[config.mk]
export PLATFORM = asap7
export DESIGN_NAME = lcd_panel_sequencer
export DESIGN_NICKNAME = d
export VERILOG_FILES = /design/src/rtl/lcd_panel_sequencer.sv
export SDC_FILE = /design/constraint.sdc
export NUM_CORES = 1
export LEC_CHECK = 0
export BUFFER_PORTS_ARGS = -buffer_cell BUFx2_ASAP7_75t_R
export CORE_ASPECT_RATIO = 1.5
export CORE_UTILIZATION = 35
export CORNER = TC
export CTS_CLUSTER_DIAMETER = 50
export DETAILED_ROUTE_END_ITERATION = 7
export PLACE_DENSITY_LB_ADDON = 0.15
export RECOVER_POWER = 50
export SLEW_MARGIN = 30
export SYNTH_ARGS = -nofsm -noshare
export SYNTH_HDL_FRONTEND = slang
export SYNTH_SLANG_ARGS = --single-unit
[constraint.sdc]
# times in ps, capacitances in fF
create_clock -name clk -period 731 [get_ports clk]
set_input_delay 146.2 -clock clk [delete_from_list [all_inputs] [get_ports clk]]
set_output_delay 146.2 -clock clk [all_outputs]
set_load 2 [all_outputs]
[src/rtl/lcd_panel_sequencer.sv]
// Panel power / LVDS / backlight sequencer with enforced on/off ordering and minimum dwells.
// Optional request deglitch filter enabled by defining LCD_SEQ_DEGLITCH_EN.
module lcd_panel_sequencer #(
   parameter logic [23:0] T_PWR_TO_LVDS     = 24'd500000,
   parameter logic [23:0] T_LVDS_TO_BKL     = 24'd2000000,
   parameter logic [23:0] T_BKL_OFF_TO_LVDS = 24'd2000000,
   parameter logic [23:0] T_LVDS_OFF_TO_PWR = 24'd500000,
   parameter logic [23:0] T_PWR_OFF_MIN     = 24'd5000000,
   parameter logic [7:0]  DGL_CYCLES        = 8'd4
) (
   input  logic       clk,
   input  logic       rst,
   input  logic       panel_pwr_req,
   input  logic       bkl_on_req,
   output logic       lcd_pwr_en,
   output logic       lvds_out_en,
   output logic       lcd_bklt_en,
   output logic [2:0] seq_state,
   output logic       seq_busy
);

   typedef enum logic [2:0] {
      StOff     = 3'd0,
      StPwrOn   = 3'd1,
      StLvdsOn  = 3'd2,
      StBklOn   = 3'd3,
      StBklOff  = 3'd4,
      StLvdsOff = 3'd5,
      StPwrOff  = 3'd6,
      StIllegal = 3'd7
   } state_e;

   logic [1:0] pwr_sync_q, bkl_sync_q;
   logic       pwr_s, bkl_s;
   logic       pwr_f, bkl_f;

   always_ff @(posedge clk) begin
      if (rst) begin
         pwr_sync_q <= 2'b00;
         bkl_sync_q <= 2'b00;
      end else begin
         pwr_sync_q <= {pwr_sync_q[0], panel_pwr_req};
         bkl_sync_q <= {bkl_sync_q[0], bkl_on_req};
      end
   end

   assign pwr_s = pwr_sync_q[1];
   assign bkl_s = bkl_sync_q[1];

`ifdef LCD_SEQ_DEGLITCH_EN
   logic       pwr_f_q, bkl_f_q;
   logic [7:0] pwr_dgl_q, bkl_dgl_q;

   // Filtered value flips only after DGL_CYCLES consecutive disagreeing samples.
   always_ff @(posedge clk) begin
      if (rst) begin
         pwr_f_q   <= 1'b0;
         bkl_f_q   <= 1'b0;
         pwr_dgl_q <= 8'd0;
         bkl_dgl_q <= 8'd0;
      end else begin
         if (pwr_s != pwr_f_q) begin
            if (pwr_dgl_q == DGL_CYCLES - 8'd1) begin
               pwr_f_q   <= pwr_s;
               pwr_dgl_q <= 8'd0;
            end else begin
               pwr_dgl_q <= pwr_dgl_q + 8'd1;
            end
         end else begin
            pwr_dgl_q <= 8'd0;
         end
         if (bkl_s != bkl_f_q) begin
            if (bkl_dgl_q == DGL_CYCLES - 8'd1) begin
               bkl_f_q   <= bkl_s;
               bkl_dgl_q <= 8'd0;
            end else begin
               bkl_dgl_q <= bkl_dgl_q + 8'd1;
            end
         end else begin
            bkl_dgl_q <= 8'd0;
         end
      end
   end

   assign pwr_f = pwr_f_q;
   assign bkl_f = bkl_f_q;
`else
   logic unused_dgl;
   assign unused_dgl = ^DGL_CYCLES;
   assign pwr_f      = pwr_s;
   assign bkl_f      = bkl_s;
`endif

   state_e      state_q, state_d;
   logic [23:0] cnt_q, cnt_d;
   logic        cnt_zero;

   assign cnt_zero = (cnt_q == 24'd0);

   always_comb begin
      state_d = state_q;
      cnt_d   = cnt_zero ? cnt_q : cnt_q - 24'd1;
      case (state_q)
         StOff:     if (pwr_f) state_d = StPwrOn;
         StPwrOn:   if (!pwr_f) state_d = StPwrOff;
                    else if (cnt_zero) state_d = StLvdsOn;
         StLvdsOn:  if (!pwr_f) state_d = StLvdsOff;
                    else if (cnt_zero && bkl_f) state_d = StBklOn;
         StBklOn:   if (!pwr_f || !bkl_f) state_d = StBklOff;
         StBklOff:  if (cnt_zero) state_d = pwr_f ? StLvdsOn : StLvdsOff;
         StLvdsOff: if (cnt_zero) state_d = StPwrOff;
         StPwrOff:  if (cnt_zero) state_d = StOff;
         default:   state_d = StOff;
      endcase
      // Loading T-1 on entry plus exit-at-zero yields exactly T cycles of dwell.
      if (state_d != state_q) begin
         case (state_d)
            StPwrOn:   cnt_d = T_PWR_TO_LVDS - 24'd1;
            StLvdsOn:  cnt_d = T_LVDS_TO_BKL - 24'd1;
            StBklOff:  cnt_d = T_BKL_OFF_TO_LVDS - 24'd1;
            StLvdsOff: cnt_d = T_LVDS_OFF_TO_PWR - 24'd1;
            StPwrOff:  cnt_d = T_PWR_OFF_MIN - 24'd1;
            default:   cnt_d = 24'd0;
         endcase
      end
   end

   // Outputs are decoded from the next state so they switch on the same edge as the state.
   always_ff @(posedge clk) begin
      if (rst) begin
         state_q     <= StOff;
         cnt_q       <= 24'd0;
         lcd_pwr_en  <= 1'b0;
         lvds_out_en <= 1'b0;
         lcd_bklt_en <= 1'b0;
         seq_busy    <= 1'b0;
      end else begin
         state_q     <= state_d;
         cnt_q       <= cnt_d;
         lcd_pwr_en  <= state_d inside {StPwrOn, StLvdsOn, StBklOn, StBklOff, StLvdsOff};
         lvds_out_en <= state_d inside {StLvdsOn, StBklOn, StBklOff};
         lcd_bklt_en <= (state_d == StBklOn);
         seq_busy    <= state_d inside {StPwrOn, StBklOff, StLvdsOff, StPwrOff};
      end
   end

   assign seq_state = state_q;

endmodule
==> results.cfg, run 1 <==
[outcome]
run_status = completed

[power_and_ir_drop]
p_int_uw = 232
p_comb_share_pct = 60.3
p_sw_share_pct = 39.3
max-vdd-ir-drop_mv = 2.02
powerDensity_mw_per_mm2 = 11400
p_leak_uw = 0.0297
p_sw_uw = 150
clock_power_share_pct = 10.7
seq_power_share_pct = 29.0

[clock_tree]
cts-root-buf = BUFx4
post-cts-setup-buffer-count = 0
cts_sinks = 35
cts_max_path_buffers = 2
insertion_delay_ps = 56
cts_tree = done
post_cts_resized = 0
ctsHoldBuffers = 0
ctsHtreeMaxLevel = 2
path_clk_slew_ps = 23
cts_buffers = 5

[synth]
ys.flop_type = DFFHQNx1
netlist_top_cells_area = DFFHQNx1, OA21x2, AND2x2
ys_async_sr_fraction_pct = 0
yosysWarnings = 1
syn_area_per_cell_um2 = 0.131
ys_types = 33
synth.largest_area_cell = DFFHQNx1
ys_seq_area_share_pct = 33.2
syn-instance-count = 235
synth-seq-cells = 35
post_synth_instance_area_um2 = 30.7
syn-num-nets = 239
yosys.area.top_type_share_pct = 33.2

[sta]
tightest_slew_ps = 189
tns_ps = 0
maxSlewHeadroom_pct = 40.9
min_period_ps = 423
setup_slack_ps = 308
finalHoldViolations = 0
slew_viol_final = 0
max_freq_ghz = 2.36
rsz0062_at_grt = no
fin_skew_ps = 2.65
finalCritPeriodShare_pct = 57.9
setup_viol = 0

[detailed_routing]
drc = 0
via_count = 2028
vias_per_cell = 6.22
ant_nets = 0
first_pass_iters = 3
routed_wl_um = 590
dr.first_iter.drc_count = 46
avgRoutedWirePerCell_um = 1.81

[finish]
nets = 245
diodes = 0
drive_gt1_share_pct = 45.5
final_common_cell = DFFHQNx1
area_delta_synth_final_pct = 9.58
mostFrequentLayoutCells = DFFHQNx1, AND2x2, OA21x2, AND3x1, INVx1
nFillCells = 445

[worst_setup_path]
crit_family = simple AND/OR/NAND/NOR gates
critPathMaxFanout = 26
path_buf_inv = 0
slowest_delay_ps = 75
crit_chain = AND4x1 > AND2x2 > AND3x1 > AO21x1 > NAND3x1 > OA211x2
critical-path-slowest-cell = OA211x2
critPathRequiredTime_ps = 782
rrSetupSlack_ps = 308
arrival_ps = 475
setup.worst_path.start_class = flop
path_class = reg2reg
endpoint_kind = flop
worst_r2r_path_depth = 6
worst-path-stages = 6

[global_routing]
grt_max_degree = 27
grt_pass1_vias = 1919
overflow = 0
grt_usage_pct = 5.98
grt_pass1_wl_um = 938

[floorplan]
start_util_pct = 35.6
rows = 42
fp.dieW_um = 9.65
core_um2 = 86.3
pin_count = 11
chipHeight_um = 13.5
die-area_um2 = 130

[worst_hold_path]
hold_depth = 1
worstHoldPathType = reg2reg

[place]
gp_congestion = 0.571
portBuffers = 10
dp_hpwl_um = 446
dp_worst_setup_slack_ps = 329

[flow_run]
maxCapViolCount = 0
[metal layers]
layer	part of all wire (%)	track usage, %	wire length [um]
M5	2.5	2.07	15
M7	0	0	0
M3	56	13.6	332
M2	37	11.5	216
M4	4.4	1.52	26
M6	0	0	0
[path summary, 6_finish.rpt]
path	from	to
worst max-delay path	cnt_q[0]$_SDFFE_PP0P_	cnt_q[12]$_SDFFE_PP0P_
worst min-delay path	pwr_sync_q[0]$_SDFF_PP0_	pwr_sync_q[1]$_SDFF_PP0_
worst min register to register	pwr_sync_q[0]$_SDFF_PP0_	pwr_sync_q[1]$_SDFF_PP0_
worst max register to register	cnt_q[0]$_SDFFE_PP0P_	cnt_q[12]$_SDFFE_PP0P_
[stage by stage]
stage	util [%]	hold slack [ps]	instances	cell area (um^2)	total power, uW
2_1_floorplan	-	47.7	235	30.7	330
3_3_place_gp	38.1	48.8	318	32.9	347
3_5_place_dp	38.1	49.0	318	32.9	347
4_1_cts	39.1	48.7	326	33.8	386
5_1_grt	39.0	50.2	326	33.7	398
6_report	39.0	48.7	326	33.7	382
[synth_stat cells (all sizes together) (2+ instances only)]
master and count:
XOR2 2, AND3 23, AND4 13, OR3 5, NAND3 3, XNOR2 13, OAI21 2, OR2 2
NAND2 12, INV 14, AND5 2, OA211 9, NOR2 8, AOI22 2, AOI221 2, AOI21 7
AND2 29, AO21 7, DFFHQN 35, BUF 11, OA21 29
[area by class of cell]
cell class / count / area (um^2) / area share (%)
Clock buffer: 6 / 0.714 / 2.12
Clock inverter: 2 / 0.175 / 0.519
Timing Repair Buffer: 10 / 0.729 / 2.16
Tap cell: 84 / 2.45 / 7.27
Multi-Input combinational cell: 175 / 18.8 / 55.8
Sequential cell: 35 / 10.2 / 30.3
Inverter: 14 / 0.612 / 1.82
[power by group through the flow]
stage / sequential [uW] / clock [uW] / combinational [uW]
after floorplan: 108 / 0 / 222
after global routing: 112 / 43.5 / 242
final: 111 / 41.0 / 231
after CTS: 111 / 41.7 / 234
after detailed placement: 114 / 0 / 233
after global placement: 114 / 0 / 233
[cell families (layout without fill, tap and decap cells)]
kind of cell	Yosys count	after routing	synth area share (%)
flops	35	35	33.2
fa+ha+maj	1	1	0.427
simple gates	98	98	30.5
buf+inv	25	32	5.36
compound gates	61	61	22.6
xor+xnor	15	15	7.97
[worst reg2reg max path: stages, from the launching register on]
cell and delay (ps):
DFFHQNx1 72, AND4x1 62, AND2x2 52, AND3x1 60, AO21x1 33, NAND3x1 62
OA211x2 78
[state kept, by name, indices dropped and copies added (netlist names)]
signal / cells
cnt_q: 24
seq_state: 3
bkl_sync_q: 2
pwr_sync_q: 2
lvds_out_en: 1
lcd_pwr_en: 1
lcd_bklt_en: 1
seq_busy: 1
Note: power is estimated with default switching activity, not from simulation.
==> inputs of run 2 (changes only) <==
Clock period 731 ps to 385 ps, I/O delays scaled along.
==> results.cfg, run 2 (synthesis gave the netlist of run 1 again) <==
[outcome]
run_status = completed

[power_and_ir_drop]
max-vdd-ir-drop_mv = 3.77
p_leak_uw = 0.0319
powerDensity_mw_per_mm2 = 21400

[sta]
setup_slack_ps = 20.8
tightest_slew_ps = 98.1
slew_viol_final = 0
fin_skew_ps = 3.17
tns_ps = 0
maxSlewHeadroom_pct = 69.3
min_period_ps = 364
setup_viol = 0
finalCritPeriodShare_pct = 94.6
rsz0062_at_grt = no
max_freq_ghz = 2.75
finalHoldViolations = 0

[worst_setup_path]
endpoint_kind = flop
critPathMaxFanout = 7
critPathRequiredTime_ps = 428
critical-path-slowest-cell = DFFHQNx1
cpMostUsedCell = AND3x2
path_class = reg2reg
arrival_ps = 408
crit_chain = AND4x1 > AND3x2 > AND3x2 > AOI221x1 > NOR2x1 > AND3x1 > OA21x2
setup.worst_path.start_class = flop
slowest_delay_ps = 66

[clock_tree]
cts_sinks = 35
post-cts-setup-buffer-count = 0
ctsHoldBuffers = 0
post_cts_resized = 0
path_clk_slew_ps = 21
ctsHtreeMaxLevel = 2
insertion_delay_ps = 55
cts_max_path_buffers = 2
cts-root-buf = BUFx4
cts_tree = done
cts_buffers = 5

[place]
gp_congestion = 0.582
dp_worst_setup_slack_ps = 21.9
portBuffers = 10
post-place-cells = 332
post_dp_cell_area_um2 = 34.1
dp_hpwl_um = 470

[finish]
diodes = 0
final_common_cell = DFFHQNx1
mostFrequentLayoutCells = DFFHQNx1, OA21x2, AND2x2, AND3x1, INVx1
largest_register_ffs = 24
nFillCells = 447
area_delta_synth_final_pct = 13.6
fin_cells = 339
drive_gt1_share_pct = 49.0
regArea_um2 = 10.2
final_cell_area_um2 = 34.9
nets = 259
multiInputGateArea_um2 = 18.9
largest-register = cnt_q
fin_util_pct = 40.4

[detailed_routing]
avgRoutedWirePerCell_um = 1.82
via_count = 2074
ant_nets = 0
drc = 0
dr.first_iter.drc_count = 41
first_pass_iters = 4
vias_per_cell = 6.12
routed_wl_um = 617

[global_routing]
grt_usage_pct = 6.34
grt_pass1_vias = 2060
overflow = 0
grt_max_degree = 27
grt_pass1_wl_um = 1010

[worst_hold_path]
worstHoldPathType = in2reg

[floorplan]
rows = 42
die-area_um2 = 130
fp.dieW_um = 9.65
core_um2 = 86.3
chipHeight_um = 13.5
start_util_pct = 35.6
pin_count = 11

[flow_run]
maxCapViolCount = 0
run 2: cell types whose count changed in the layout (fill, tap and decap cells not counted):
cell    delta
AND3x2     +1
AND3x1     -1
BUFx4f     +1
AND4x2     +1
AND4x1     -1
INVx5      -1
BUFx3     +12
AND2x2     -1
INVx3      -1
BUFx2      +2
AND2x4     +1
run 2: final cells by class:
cell class                 instances  share of cell area, %
multi-input combinational        175                   54.1
sequential                        35                   29.2
tap                               84                   7.02
timing repair buffer              24                   5.51
clock buffer                       7                   2.38
inverter                          14                   1.75
run 2: worst paths after layout:
path / start / to / slack [ps] / depth (start not counted)
worst min-delay path: rst / bkl_sync_q[1]$_SDFF_PP0_ / 35 / 2
worst min register to register: pwr_sync_q[0]$_SDFF_PP0_ / pwr_sync_q[1]$_SDFF_PP0_ / 47 / 1
worst max register to register: cnt_q[10]$_SDFFE_PP0P_ / cnt_q[8]$_SDFFE_PP0P_ / 21 / 7
worst max-delay path: cnt_q[10]$_SDFFE_PP0P_ / cnt_q[8]$_SDFFE_PP0P_ / 21 / 7
run 2: power by group:
| part | switching, uW | internal, uW | total (uW) |
|---|---|---|---|
| logic | 223 | 251 | 474 |
| clock network | 35.1 | 39.1 | 74.2 |
| registers | 27.2 | 172 | 199 |
run 2: worst max-delay path, delay by kind of cell, from the launching register on:
kind             cells  cell delay, ps
flip-flops           1              66
AND/OR/NAND/NOR      5             215
AO/OA/AOI/OAI        2              68
run 2: metal layers:
layer  track usage (%)  share of wire (%)  wire length, um  up-vias
M7                   0                  0                0        -
M6                   0                  0                0        0
M5                2.84                4.4               27        0
M4                1.52                3.4               21       18
M3                13.8                 55              339       59
M2                12.5                 37              228     1137
M1                   -                  -                -      860
run 2: metrics by stage:
stage                     power [uW]  hold slack (ps)
after floorplan                  626             47.7
after global placement           679             48.5
after detailed placement         679             49.5
after CTS                        753             34.0
after global routing             780             32.9
final                            747             35.2
